[src/rtl/time_setter.sv]
// time_setter: button-driven HH:MM entry block.
//   Debounces three raw push-buttons and runs a digit-by-digit edit FSM.
//   On commit it presents binary hours/minutes together with a one-cycle
//   load strobe for the timekeeping counter.
//
// Ports:
//   clock, reset_n           system clock (rising edge), async active-low reset
//   btn_mode/next/up         raw asynchronous buttons (enter/abort, advance/commit, increment)
//   cur_ore, cur_minute      current time, sampled on entering edit
//   ore, minute              last committed time (registered)
//   time_load                one-cycle strobe, ore/minute valid in the same cycle
//   editing, cursor          edit status and selected digit (0=Ht 1=Hu 2=Mt 3=Mu)
//
// Optional build macro TIME_SETTER_AUTO_REPEAT_EN: auto-repeat on a held
// btn_up while editing, one extra increment every REPEAT_CYCLES cycles.
//
// state  | meaning
// IDLE   | waiting for a mode press; next/up ignored
// EDIT   | digit entry; cursor selects the digit under edit
// COMMIT | single cycle, new time presented with time_load high

module time_setter #(
    parameter int DEBOUNCE_CYCLES = 16,
    parameter int REPEAT_CYCLES   = 64
) (
    input  logic       clock,
    input  logic       reset_n,
    input  logic       btn_mode,
    input  logic       btn_next,
    input  logic       btn_up,
    input  logic [4:0] cur_ore,
    input  logic [5:0] cur_minute,
    output logic [4:0] ore,
    output logic [5:0] minute,
    output logic       time_load,
    output logic       editing,
    output logic [1:0] cursor
);

    localparam int DW = (DEBOUNCE_CYCLES > 2) ? $clog2(DEBOUNCE_CYCLES) : 1;

    typedef enum logic [1:0] {IDLE = 2'd0, EDIT = 2'd1, COMMIT = 2'd2} state_t;

    function automatic logic [3:0] mul10_4(input logic [3:0] x);
        return (x << 3) + (x << 1);
    endfunction

    function automatic logic [4:0] mul10_5(input logic [4:0] x);
        return (x << 3) + (x << 1);
    endfunction

    function automatic logic [5:0] mul10_6(input logic [5:0] x);
        return (x << 3) + (x << 1);
    endfunction

    // Button path: index 0=mode, 1=next, 2=up
    logic [2:0]    raw, sync_a, sync_b, level, level_d, press;
    logic [DW-1:0] db_cnt [3];

    assign raw = {btn_up, btn_next, btn_mode};

    always_ff @(posedge clock or negedge reset_n) begin
        if (!reset_n) begin
            sync_a  <= '0;
            sync_b  <= '0;
            level   <= '0;
            level_d <= '0;
            for (int i = 0; i < 3; i++) db_cnt[i] <= '0;
        end else begin
            sync_a  <= raw;
            sync_b  <= sync_a;
            level_d <= level;
            for (int i = 0; i < 3; i++) begin
                if (sync_b[i] == level[i]) begin
                    db_cnt[i] <= '0;
                end else if (db_cnt[i] == DW'(DEBOUNCE_CYCLES - 1)) begin
                    level[i]  <= ~level[i];
                    db_cnt[i] <= '0;
                end else begin
                    db_cnt[i] <= db_cnt[i] + 1'b1;
                end
            end
        end
    end

    assign press = level & ~level_d;

    state_t     state, state_nxt;
    logic [1:0] cursor_nxt;
    logic [1:0] ht, ht_n;
    logic [3:0] hu, hu_n;
    logic [2:0] mt, mt_n;
    logic [3:0] mu, mu_n;
    logic [4:0] ore_n;
    logic [5:0] minute_n;
    logic       mode_p, next_p, up_p;

    assign mode_p = press[0];
    assign next_p = press[1];

`ifdef TIME_SETTER_AUTO_REPEAT_EN
    localparam int RW = $clog2(REPEAT_CYCLES) + 1;
    logic [RW-1:0] rpt_cnt;
    logic          rpt_clr, rpt_fire;

    // The press cycle sees rpt_cnt==0, so the first repeat lands exactly
    // REPEAT_CYCLES later; restarting at 1 keeps the period constant.
    assign rpt_clr  = (state != EDIT) || (state_nxt != EDIT) || !level[2] ||
                      (cursor_nxt != cursor);
    assign rpt_fire = (state == EDIT) && level[2] && (rpt_cnt == RW'(REPEAT_CYCLES));

    always_ff @(posedge clock or negedge reset_n) begin
        if (!reset_n)      rpt_cnt <= '0;
        else if (rpt_clr)  rpt_cnt <= '0;
        else if (rpt_fire) rpt_cnt <= RW'(1);
        else               rpt_cnt <= rpt_cnt + 1'b1;
    end

    assign up_p = press[2] | rpt_fire;
`else
    assign up_p = press[2];
`endif

    // Digit split of the live time; out-of-range fields load as 00.
    // Units are taken mod 16, which is exact since the result is below 10.
    logic [4:0] h_src;
    logic [5:0] m_src;
    logic [1:0] h_tens;
    logic [2:0] m_tens;
    logic [3:0] h_units, m_units;

    assign h_src   = (cur_ore > 5'd23)    ? '0 : cur_ore;
    assign m_src   = (cur_minute > 6'd59) ? '0 : cur_minute;
    assign h_tens  = (h_src >= 5'd20) ? 2'd2 : (h_src >= 5'd10) ? 2'd1 : 2'd0;
    assign m_tens  = (m_src >= 6'd50) ? 3'd5 : (m_src >= 6'd40) ? 3'd4 :
                     (m_src >= 6'd30) ? 3'd3 : (m_src >= 6'd20) ? 3'd2 :
                     (m_src >= 6'd10) ? 3'd1 : 3'd0;
    assign h_units = h_src[3:0] - mul10_4({2'b00, h_tens});
    assign m_units = m_src[3:0] - mul10_4({1'b0, m_tens});

    always_comb begin
        state_nxt  = state;
        cursor_nxt = cursor;
        ht_n       = ht;
        hu_n       = hu;
        mt_n       = mt;
        mu_n       = mu;
        ore_n      = ore;
        minute_n   = minute;
        case (state)
            IDLE: begin
                if (mode_p) begin
                    state_nxt  = EDIT;
                    cursor_nxt = 2'd0;
                    ht_n       = h_tens;
                    hu_n       = h_units;
                    mt_n       = m_tens;
                    mu_n       = m_units;
                end
            end
            EDIT: begin
                if (mode_p) begin
                    state_nxt  = IDLE;
                    cursor_nxt = 2'd0;
                end else if (next_p) begin
                    if (cursor == 2'd3) begin
                        state_nxt  = COMMIT;
                        cursor_nxt = 2'd0;
                        ore_n      = mul10_5({3'b000, ht}) + {1'b0, hu};
                        minute_n   = mul10_6({3'b000, mt}) + {2'b00, mu};
                    end else begin
                        cursor_nxt = cursor + 2'd1;
                    end
                end else if (up_p) begin
                    case (cursor)
                        2'd0: begin
                            ht_n = (ht == 2'd2) ? 2'd0 : ht + 2'd1;
                            if (ht_n == 2'd2 && hu > 4'd3) hu_n = 4'd3;
                        end
                        2'd1: begin
                            if (ht == 2'd2) hu_n = (hu >= 4'd3) ? 4'd0 : hu + 4'd1;
                            else            hu_n = (hu == 4'd9) ? 4'd0 : hu + 4'd1;
                        end
                        2'd2:    mt_n = (mt == 3'd5) ? 3'd0 : mt + 3'd1;
                        default: mu_n = (mu == 4'd9) ? 4'd0 : mu + 4'd1;
                    endcase
                end
            end
            COMMIT: begin
                state_nxt  = IDLE;
                cursor_nxt = 2'd0;
            end
            default: begin
                state_nxt  = IDLE;
                cursor_nxt = 2'd0;
            end
        endcase
    end

    always_ff @(posedge clock or negedge reset_n) begin
        if (!reset_n) begin
            state     <= IDLE;
            cursor    <= '0;
            ht        <= '0;
            hu        <= '0;
            mt        <= '0;
            mu        <= '0;
            ore       <= '0;
            minute    <= '0;
            time_load <= 1'b0;
            editing   <= 1'b0;
        end else begin
            state     <= state_nxt;
            cursor    <= cursor_nxt;
            ht        <= ht_n;
            hu        <= hu_n;
            mt        <= mt_n;
            mu        <= mu_n;
            ore       <= ore_n;
            minute    <= minute_n;
            time_load <= (state_nxt == COMMIT);
            editing   <= (state_nxt == EDIT);
        end
    end

endmodule

[config.mk]
export PLATFORM = asap7
export DESIGN_NAME = time_setter
export DESIGN_NICKNAME = d
export VERILOG_FILES = /design/src/rtl/time_setter.sv
export SDC_FILE = /design/constraint.sdc
export NUM_CORES = 1
export LEC_CHECK = 0
export ABC_AREA = 1
export BUFFER_PORTS_ARGS = -buffer_cell BUFx2_ASAP7_75t_R
export CORE_UTILIZATION = 51
export CORNER = BC
export CTS_CLUSTER_DIAMETER = 10
export DETAILED_ROUTE_END_ITERATION = 8
export PLACE_DENSITY = 0.75
export SLEW_MARGIN = 20
export SYNTH_ARGS = -nofsm -noshare
export SYNTH_HDL_FRONTEND = slang
export SYNTH_SLANG_ARGS = --single-unit
[constraint.sdc]
# times in ps, capacitances in fF
create_clock -name clock -period 638 [get_ports clock]
set_input_delay 127.6 -clock clock [delete_from_list [all_inputs] [get_ports clock]]
set_output_delay 127.6 -clock clock [all_outputs]
set_load 1 [all_outputs]
======== Yosys cells after proc, flatten, opt, wreduce, memory -nomap -nowiden ========
Cells that the tools add are included.
cells by class
  equality and inequality tests ........... 27
  multiplexer cells ....................... 56
  bitwise operators ....................... 9
  reductions and logical operators ........ 14
  $add $sub $neg .......................... 16
  order comparisons ....................... 11
operators by type and width
  cell                 number
  $mux 4               20
  $mux 2               17
  $mux 3               8
  $pmux 4 s2           3
  $add 4x1->4 const B  5
  $eq 4x4->1 const B   5
  $reduce_and 6->1     3
  $add 6x4->6          2
  $ge 6x5->1 const B   2
  $ge 6x6->1 const B   2
  $pmux 2 s2           3
  $eq 2x2->1 const B   5
  $ne 2x2->1 const B   5
  $reduce_and 2->1     4
  $sub 4x4->4          2
  $not 1->1            7
  $reduce_and 7->1     1
  $eq 2x1->1 const B   3
  $ge 6x4->1 const B   1
  $gt 6x6->1 const B   1
  $mux 6               1
  $ne 3x3->1 const B   2
  $pmux 3 s2           1
  $add 5x3->5          1
  23 further kinds     29
word-level totals
  bits in registers ....................... 54
  output and inout port bits .............. 15
  word-level logic and storage cells ...... 152
  input bits .............................. 16

======== Longest topological paths before layout ========
Gate-level depths: netlist of run 1.
  depth in word-level cells ............... 12
  depth in mapped cells ................... 12
  gate-level depth less buffers ........... 12

======== Worst setup path after synthesis of run 1 ========
Ideal clock, no wire load.
  path type ............................... input to register
  start ................................... input port cur_minute[4]
  end ..................................... register mu[2]
  arrival time ............................ 261.0 ps
  stages .................................. 11
  setup time .............................. 15.0 ps
  data required time ...................... 623.0 ps
  slack ................................... 362.1 ps
  path buffers ............................ 0
  cell sequence ........................... INVx1 > NOR2x1 > NAND2x1 > NAND2x1 > INVx2 > AOI21x1 > OAI21x1 > NAND2x1 > OAI21x1 > OAI21x1 > NAND2x1
between the ends
  longest elaborated chain between the ends .. 12
  elaborated cells between the ends (all ways) .. 16
  classes of those cells .................. add/sub (2); order compare (6); mux (8)
ends and longest elaborated chain
  what                  line  source
  start, declared       32    input logic [5:0] cur_minute,
  $gt 6x6->1            133   assign m_src = (cur_minute > 6'd59) ? '0 : cur_minute;
  $mux 6 (*)            133
  $ge 6x4->1            137   (m_src >= 6'd10) ? 3'd1 : 3'd0;
  $mux 1                137
  $mux 2 (2 in a row)   136   (m_src >= 6'd30) ? 3'd3 : (m_src >= 6'd20) ? 3'd2 :
  $mux 3 (2 in a row)   135   assign m_tens = (m_src >= 6'd50) ? 3'd5 : (m_src >= 6'd40) ? 3'd4 :
  $add 4x4->4           45    return (x << 3) + (x << 1);
  $sub 4x4->4 (*)       139   assign m_units = m_src[3:0] - mul10_4({1'b0, m_tens});
  $mux 4 (*)            152   if (mode_p) begin
  $pmux 4 s2 (*)        150   case (state)
  end signal, assigned  218   mu <= mu_n;
  end, declared         93    logic [3:0] mu, mu_n;
Every way passes the cells marked *; elsewhere a longest branch is shown, timed or not. The select of a mux whose other input is x is not followed.
A chain may end at the register's enable or synchronous reset.

======== Final worst setup path of run 1 ========
  start ................................... register cursor[0]
  end ..................................... output port cursor[0]
RTL lines
  what                    line  source
  start, declared         37    output logic [1:0] cursor
  start signal, assigned  214   cursor <= cursor_nxt;
No word-level cell between the ends.

==> run summary, run 1 <==
status = finished clean
Tcrit/Tclk final = 41.82%
worst hold path class = flop to flop
Routed WL per cell = 1.371 um
Pins Over Slew Limit = 0
slew margin rel. = 44.52%
area grow syn2layout = 14.71%
crit start category = flop
fillers = 469
DRC = 0
CTS-repair resized insts = 0
Tot GR Track Use = 6.639%
synth top area cells = DFFASRHQNx1 43%, INVx1 6.8%, NOR2x1 5.9%, OA21x2 5.3%, AO21x1 5.1%
ANT nets after route = 0
via count = 3014
peak supply drop = 1.222 mV
Post-CTS Setup Repair Bufs = 0
clk sinks = 52
share of cells above drive strength 1 = 25.81%
fin nets = 453
total gr overflow = 0
Final Cell Area = 52.77 sq um
H-tree depth = 2
Hold Path Depth = 1
critical path, cell by cell = INVx1 -> BUFx2
R2R cell count = 7
die height = 11.50 um
worst-margin pin slew = 177.5 ps
clock transition at the registers of the reported paths = 35 ps
port buffer count = 30
dpl cells = 494
CTS Hold Bufs = 0
Worst Path Required = 510 ps
max_cap viols = 0
die area = 132.2 sq um
Hold EP = sync_b[0]
Worst R2R Start = editing
DP Area = 52.15 sq um
# setup viols final = 0
reg-to-reg slack, setup = 374 ps
CP max stage cell = DFFASRHQNx1
DRT Pass-1 Iters = 4
top-area cell type share of the netlist area = 42.85%
Final min period = 266.8 ps
Post-DP HPWL = 533.3 um
largest net degree at the start of global routing = 53
fmax = 3.748 GHz
vias in the first global route = 2915
crit-path max cell delay = 59 ps
Lkg Pwr = 27.97 nW
Avg Cell Area, Syn = 0.1322 sq um
Main synth FF type = DFFASRHQNx1
Hold Slack = 31.98 ps
Mapped Area = 46.00 sq um
row cnt = 34
Reg2Reg Capture Point = minute[2]
Initial Utilization = 53.03%
non-filler instance count after layout = 502
root buffer cell = BUFx2
FF+latch count, synth = 52
TritonCTS buffer count = 5
post-synth cell types = 33
Top Ports = 31
Synth Warn # = 1
Crit Path Max Fanout = 5
hold path start = sync_a[0]
TNS Setup = 0 ps
global-route wire length before repair = 1191 um
Worst setup EP type = primary output
final hold viol count = 0
average vias per placed instance = 6.004
sequential area share after synthesis = 42.85%
cells after synthesis = 348
Synth area leader = DFFASRHQNx1
CTS tree = built
core region area = 86.75 sq um
clock buffer depth = 2
Pwr Density = 3388 nW/um^2
die width = 11.50 um
routability congestion estimate = 0.5257
worst-skew pair later-pin latency = 43 ps
final WL = 688 um
Critical Path AT = 139 ps
FFs w/ async S/R, synth = 100.0%
Diodes inserted = 0
utilization after layout = 60.82%
RSZ-0062 raised after global routing = no
initial detailed-routing violation count = 95
clock skew = 4.921 ps
crit path kind = flop to primary output
-- sequential cells by signal (all words and copies together), names as in the netlist --
signal,count
db_cnt,12
minute,6
ore,5
hu,4
mu,4
level,3
level_d,3
mt,3
sync_a,3
sync_b,3
cursor,2
ht,2
editing,1
state,1
-- layout make-up --
class	instances	area (sq um)	share of cell area, %
sequential	52	19.71	37.36
tie	52	2.274	4.311
tap	68	1.983	3.758
multi-input combinational	213	22.34	42.33
timing repair buffer	30	2.187	4.145
clock inverter	2	0.1750	0.3316
inverter	79	3.660	6.936
clock buffer	6	0.4374	0.8290
-- through the flow --
stage	total power, mW	setup slack, ps
final	0.1788	371.2
after global routing	0.1852	361.5
after CTS	0.1799	370.3
after detailed placement	0.1254	332.9
after global placement	0.1250	338.6
after floorplan	0.1175	362.1
-- cell usage after synthesis (2+ instances only) --
library cell and count:
AND3x1 18, FAx1 4, INVx2 5, OA211x2 4
AO21x1 27, OAI21x1 20, OR4x1 5, NAND2x1 24
NOR2x1 31, OA21x2 24, AND4x1 3, INVx1 71
XNOR2x2 4, AOI21x1 6, AND2x2 16, DFFASRHQNx1 52
XOR2x2 12, BUFx3 2, NAND3x1 3, NAND2x2 3
AO32x1 2
-- layer usage --
| metal | track usage [%] | routed length [um] |
|---|---|---|
| M7 | 0 | 0 |
| M5 | 2.040 | 23 |
| M6 | 0 | 0 |
| M2 | 14.81 | 269 |
| M4 | 1.704 | 45 |
| M3 | 13.91 | 350 |
-- worst max-delay path, delay by kind of cell, from the launching register on --
kind,cells,cell delay (ps)
buf+inv,2,38
flops,1,59
-- layout by cell type, fill, tap and decap left out, types with 6 or more instances in the layout --
cell type / n
DFFASRHQNx1: 52
AND2x2: 16
INVx1: 71
AO21x1: 27
NOR2x1: 31
AOI21x1: 6
XOR2x2: 12
OAI21x1: 20
AND3x1: 18
TIEHIx1: 52
OA21x2: 24
BUFx2: 36
NAND2x1: 24
-- how the worst max path moves through the flow --
stage / from / end / slack [ps] / cells past startpoint
after floorplan: cur_minute[4] / mu[2] / 362 / 11
after global placement: cur_minute[4] / mu[1] / 339 / 12
after detailed placement: cur_minute[4] / mu[1] / 333 / 12
after CTS: cursor[0] / cursor[0] / 370 / 2
after global routing: editing / minute[2] / 362 / 7
final: cursor[0] / cursor[0] / 371 / 2
-- power by group --
group | switching (mW) | internal, mW | leakage (nW)
clock network | 0.0407 | 0.0152 | 0.391
logic | 0.0229 | 0.0145 | 22.0
registers | 0.00306 | 0.0824 | 5.61
-- kinds of logic after synthesis --
| kind of cell | synth area share [%] |
|---|---|
| fa+ha+maj | 1.775 |
| xor+xnor | 5.578 |
| compound gates | 19.81 |
| simple gates | 21.39 |
| buf+inv | 8.494 |
| other cells | 0.09509 |
| flops | 42.85 |
No activity file was read; power rests on OpenSTA's default activity.
==> run 2, diff against run 1 <==
--- a/config.mk
+++ b/config.mk
@@ -11,7 +11,7 @@
 export CORNER = BC
 export CTS_CLUSTER_DIAMETER = 10
 export DETAILED_ROUTE_END_ITERATION = 8
-export PLACE_DENSITY = 0.75
+export PLACE_DENSITY = 0.77
 export SLEW_MARGIN = 20
 export SYNTH_ARGS = -nofsm -noshare
 export SYNTH_HDL_FRONTEND = slang
==> constraint.sdc (replaced) <==
# times in ps, capacitances in fF
create_clock -name clock -period 240 [get_ports clock]
set_input_delay 48 -clock clock [delete_from_list [all_inputs] [get_ports clock]]
set_output_delay 48 -clock clock [all_outputs]
set_load 1 [all_outputs]
==> run summary, run 2 (synthesized netlist as in run 1, its figures left out) <==
status = finished clean (unchanged)
Top reg by flops = db_cnt (unchanged)
Tcrit/Tclk final = 93.92%
CTS-repair resized insts = 0 (unchanged)
crit path kind = flop to flop (was flop to primary output)
TNS Setup = 0 ps (unchanged)
CTS tree = built (unchanged)
crit-path max cell delay = 65 ps (was 59 ps)
row cnt = 34 (unchanged)
root buffer cell = BUFx2 (unchanged)
worst-margin pin slew = 165.8 ps (was 177.5 ps)
Post-DP HPWL = 557.7 um (was 533.3 um)
worst hold path class = input port to flop (was flop to flop)
Crit path top cell by count = NAND2x2
CTS Hold Bufs = 3 (was 0)
Final min period = 225.4 ps
P_sw = 0.1785 mW (was 0.06668 mW)
clock transition at the registers of the reported paths = 39 ps (was 35 ps)
Lkg Pwr = 28.68 nW (was 27.97 nW)
Crit Path Max Fanout = 8 (was 5)
fin nets = 461 (was 453)
worst-skew pair later-pin latency = 44 ps (was 43 ps)
power share of the clock group = 31.4% (was 31.3%)
hold path start = btn_mode (was sync_a[0])
max_cap viols = 0 (unchanged)
max reg flops = 12 (unchanged)
H-tree depth = 2 (unchanged)
non-filler instance count after layout = 510 (was 502)
die width = 11.50 um (unchanged)
slew margin rel. = 48.19% (was 44.52%)
Crit. Startpoint = editing (was cursor[0])
CP max stage cell = DFFASRHQNx1 (unchanged)
Reg power frac = 47.4% (was 47.8%)
Worst Path Required = 269 ps (was 510 ps)
fmax = 4.436 GHz
Top Ports = 31 (unchanged)
Post-CTS Setup Repair Bufs = 0 (unchanged)
Diodes inserted = 0 (unchanged)
Tot GR Track Use = 6.681% (was 6.639%)
commonest non-fill, non-tap cells in the layout = 71 x INVx1, 52 x DFFASRHQNx1, 52 x TIEHIx1 (unchanged)
core region area = 86.75 sq um (unchanged)
area grow syn2layout = 16.16% (was 14.71%)
M2 WL = 263 um (was 269 um)
die height = 11.50 um (unchanged)
# setup viols final = 0 (unchanged)
die area = 132.2 sq um (unchanged)
Gate power share = 21.2% (was 20.9%)
DP Area = 52.59 sq um (was 52.15 sq um)
Pwr Density = 8959 nW/um^2 (was 3388 nW/um^2)
Critical Path AT = 254 ps (was 139 ps)
fillers = 485 (was 469)
sw frac = 37.29% (was 37.30%)
total gr overflow = 0 (unchanged)
clock skew = 5.623 ps (was 4.921 ps)
Final Cell Area = 53.44 sq um (was 52.77 sq um)
Worst setup EP type = flop (was primary output)
crit start category = flop (unchanged)
Worst R2R Start = editing (unchanged)
RSZ-0062 raised after global routing = no (unchanged)
cell family with most CP delay = flip-flops (unchanged)
peak supply drop = 3.085 mV (was 1.222 mV)
largest net degree at the start of global routing = 53 (unchanged)
share of cells above drive strength 1 = 27.15% (was 25.81%)
critical path, cell by cell = INVx4 -> NAND2x2 -> INVx5 -> NAND2x2 -> INVx3 -> NAND2x1 -> OAI21x1 -> NAND2x2 -> INVx2 -> OA21x2 -> OAI21x1 -> NAND2x1 (was INVx1 -> BUFx2)
clock buffer depth = 2 (unchanged)
final hold viol count = 0 (unchanged)
final WL = 698 um (was 688 um)
CP Buf/Inv Count = 4 (was 2)
Top Registers = db_cnt (12), minute (6), ore (5) (unchanged)
ANT nets after route = 0 (unchanged)
routed wl M4 = 41 um (was 45 um)
M3 routed WL = 372 um (was 350 um)
vias in the first global route = 2929 (was 2915)
port buffer count = 30 (unchanged)
Initial Utilization = 53.03% (unchanged)
Pins Over Slew Limit = 0 (unchanged)
routability congestion estimate = 0.5358 (was 0.5257)
initial detailed-routing violation count = 86 (was 95)
clk sinks = 52 (unchanged)
DRC = 0 (unchanged)
dpl cells = 499 (was 494)
TritonCTS buffer count = 5 (unchanged)
average vias per placed instance = 5.986 (was 6.004)
utilization after layout = 61.60% (was 60.82%)
Pint = 0.3002 mW (was 0.1121 mW)
Routed WL per cell = 1.369 um (was 1.371 um)
DRT Pass-1 Iters = 3 (was 4)
post-layout power = 0.4787 mW (was 0.1788 mW)
global-route wire length before repair = 1210 um (was 1191 um)
commonest non-fill, non-tap cell in the layout = INVx1 (unchanged)
via count = 3053 (was 3014)
[run 2: final timing paths]
path	end	slack, ps	cells past startpoint
worst min register to register	sync_b[2]	31	1
worst min-delay path	sync_a[0]	11	2
min in group asynchronous	ore[0]	32	1
max in group asynchronous	db_cnt[6]	170	1
worst max register to register	mu[2]	15	12
worst max-delay path	mu[2]	15	12
[run 2: final cells by class]
class	count	area (sq um)	area share (%)
flip-flops and latches	52	19.71	36.89
repair buffers	38	2.843	5.321
clock buffers	6	0.4374	0.8186
clock inverters	2	0.1895	0.3547
well taps	68	1.983	3.711
tie cells	52	2.274	4.256
multi-input cells	213	22.34	41.80
inverters	79	3.660	6.849
[run 2: per-stage QoR]
stage / hold slack (ps) / setup WS [ps]
finish: 10.57 / 14.60
floorplan: 30.83 / 20.82
detailed placement: 31.26 / 17.42
global placement: 31.04 / 21.20
CTS: 10.61 / 15.81
global route: 8.292 / 6.032
[run 2: per-layer routing]
layer  share of wire (%)  track usage (%)
M6                     0                0
M3                    53            14.67
M4                   5.9            1.614
M7                     0                0
M2                    38            14.41
M5                   2.9            1.793
[run 2: power groups by stage]
stage	clock (mW)	sequential, mW	combinational [mW]
2_1_floorplan	0	0.233	0.0794
3_3_place_gp	0	0.234	0.0994
3_5_place_dp	0	0.234	0.101
4_1_cts	0.152	0.227	0.102
5_1_grt	0.159	0.228	0.107
6_report	0.150	0.227	0.102
[run 2: worst reg2reg max path, stage delays in order, from the launching register on]
cell	delay [ps]
DFFASRHQNx1	65
INVx4	13
NAND2x2	12
INVx5	11
NAND2x2	10
INVx3	8
NAND2x1	8
OAI21x1	21
NAND2x2	17
INVx2	13
OA21x2	18
OAI21x1	9
NAND2x1	8
==> run 3, diff against run 2 <==
--- a/config.mk
+++ b/config.mk
@@ -7,6 +7,7 @@
 export LEC_CHECK = 0
 export ABC_AREA = 1
 export BUFFER_PORTS_ARGS = -buffer_cell BUFx2_ASAP7_75t_R
+export CORE_ASPECT_RATIO = 1.25
 export CORE_UTILIZATION = 51
 export CORNER = BC
 export CTS_CLUSTER_DIAMETER = 10
==> run summary, run 3 (synthesized netlist as in run 1, its figures left out) <==
Lkg Pwr = 29.08 nW (was 28.68 nW)
share of cells above drive strength 1 = 27.31% (was 27.15%)
TNS Setup = 0 ps (unchanged)
commonest non-fill, non-tap cell in the layout = INVx1 (unchanged)
non-filler instance count after layout = 521 (was 510)
TritonCTS buffer count = 5 (unchanged)
die height = 12.62 um (was 11.50 um)
Crit. Startpoint = editing (unchanged)
worst-margin pin slew = 100.5 ps (was 165.8 ps)
Final min period = 222.5 ps (was 225.4 ps)
peak supply drop = 4.035 mV (was 3.085 mV)
routability congestion estimate = 0.5344 (was 0.5358)
clk sinks = 52 (unchanged)
Critical Path AT = 252 ps (was 254 ps)
fin nets = 463 (was 461)
Initial Utilization = 51.86% (was 53.03%)
# setup viols final = 0 (unchanged)
DRC = 0 (unchanged)
Routed WL per cell = 1.378 um (was 1.369 um)
M2 WL = 261 um (was 263 um)
area grow syn2layout = 17.50% (was 16.16%)
total gr overflow = 0 (unchanged)
H-tree depth = 2 (unchanged)
clock transition at the registers of the reported paths = 32 ps (was 39 ps)
M3 routed WL = 385 um (was 372 um)
Post-DP HPWL = 565.7 um (was 557.7 um)
routed wl M4 = 49 um (was 41 um)
RSZ-0062 raised after global routing = no (unchanged)
die area = 132.4 sq um (was 132.2 sq um)
crit path kind = flop to flop (unchanged)
Pins Over Slew Limit = 0 (unchanged)
die width = 10.49 um (was 11.50 um)
Tot GR Track Use = 6.960% (was 6.681%)
commonest non-fill, non-tap cells in the layout = 71 x INVx1, 52 x DFFASRHQNx1, 52 x TIEHIx1 (unchanged)
reg-to-reg slack, setup = 18 ps (was 15 ps)
final hold viol count = 0 (unchanged)
Diodes inserted = 0 (unchanged)
worst-skew pair later-pin latency = 41 ps (was 44 ps)
clock buffer depth = 2 (unchanged)
Worst Path Required = 269 ps (about the same)
clock skew = 3.413 ps (was 5.623 ps)
Crit Path Max Fanout = 8 (unchanged)
Top Ports = 31 (unchanged)
dpl cells = 511 (was 499)
worst hold path class = input port to flop (unchanged)
DRT Pass-1 Iters = 2 (was 3)
port buffer count = 30 (unchanged)
final WL = 718 um (was 698 um)
Top Registers = db_cnt (12), minute (6), ore (5) (unchanged)
Tcrit/Tclk final = 92.69% (was 93.92%)
CTS tree = built (unchanged)
average vias per placed instance = 5.800 (was 5.986)
CTS-repair resized insts = 0 (unchanged)
Top reg by flops = db_cnt (unchanged)
ANT nets after route = 0 (unchanged)
hold path start = btn_up (was btn_mode)
global-route wire length before repair = 1240 um (was 1210 um)
vias in the first global route = 2897 (was 2929)
Worst setup EP type = flop (unchanged)
fillers = 482 (was 485)
largest net degree at the start of global routing = 28 (was 53)
fmax = 4.495 GHz (was 4.436 GHz)
Reg2Reg Capture Point = mu[2] (unchanged)
slew margin rel. = 68.59% (was 48.19%)
row cnt = 39 (was 34)
Hold Path Depth = 2 (unchanged)
via count = 3022 (was 3053)
max_cap viols = 0 (unchanged)
root buffer cell = BUFx2 (unchanged)
core region area = 88.70 sq um (was 86.75 sq um)
status = finished clean (unchanged)
Hold EP = sync_a[2] (was sync_a[0])
Pwr Density = 9143 nW/um^2 (was 8959 nW/um^2)
Worst R2R Start = editing (unchanged)
max reg flops = 12 (unchanged)
crit start category = flop (unchanged)
initial detailed-routing violation count = 58 (was 86)
R2R cell count = 12 (unchanged)
run 3: changes by cell type in the layout (fill, tap and decap cells not counted), sizes merged:
cell	previous run	this run
BUF	44	47
INV	81	79
run 3: worst max-delay path, cell delays in order (launching register included):
cell and delay (ps):
DFFASRHQNx1 63, INVx4 13, NAND2x2 11, INVx5 11, NAND2x2 10, INVx3 8
NAND2x1 7, OAI21x1 21, NAND2x2 15, INVx2 12, OA21x2 18, OAI21x1 9
NAND2x1 8
run 3: metal layers:
layer	GRT usage, %	up-vias	part of all wire (%)
M7	0	-	0
M6	0	0	0
M5	2.228	0	3.1
M4	1.682	21	6.8
M3	15.32	121	54
M2	14.57	1655	36
M1	-	1225	-
run 3: metrics by stage:
step / util (%) / hold slack, ps / setup WS [ps] / power [mW] / instance area, sq um
finish: 60.93 / 13.83 / 17.55 / 0.4941 / 54.05
global route: 60.93 / 10.90 / 8.513 / 0.5103 / 54.05
CTS: 60.68 / 0.1518 / 19.17 / 0.4956 / 53.83
detailed placement: 59.88 / 31.43 / 16.64 / 0.3354 / 53.11
global placement: 59.88 / 31.59 / 21.34 / 0.3339 / 53.11
floorplan: - / 30.83 / 20.82 / 0.3122 / 48.23
run 3: worst max-delay path by stage:
stage	to	depth (start not counted)
5_1_grt	mu[2]	12
3_3_place_gp	mu[2]	12
3_5_place_dp	mu[2]	12
4_1_cts	mu[2]	12
2_1_floorplan	minute[5]	7
6_report	mu[2]	12
run 3: power breakdown:
| group | total (mW) | internal, mW | switching (mW) |
|---|---|---|---|
| registers | 0.227 | 0.219 | 0.00798 |
| clock network | 0.164 | 0.0661 | 0.0984 |
| logic | 0.103 | 0.0410 | 0.0619 |
| total | 0.494 | 0.326 | 0.168 |
run 3: final cells by class:
class / count / area, sq um / area share, %
inverter: 79 / 3.660 / 6.771
tap: 78 / 2.274 / 4.208
multi-input combinational: 213 / 22.34 / 41.33
clock buffer: 7 / 0.7144 / 1.322
timing repair buffer: 40 / 3.076 / 5.692
sequential: 52 / 19.71 / 36.47
tie: 52 / 2.274 / 4.208
run 3: what timing repair did:
item                      4_1_cts  5_1_grt
setup buffers                   0        0
hold endpoints to repair        0        3
hold buffers                    0        3
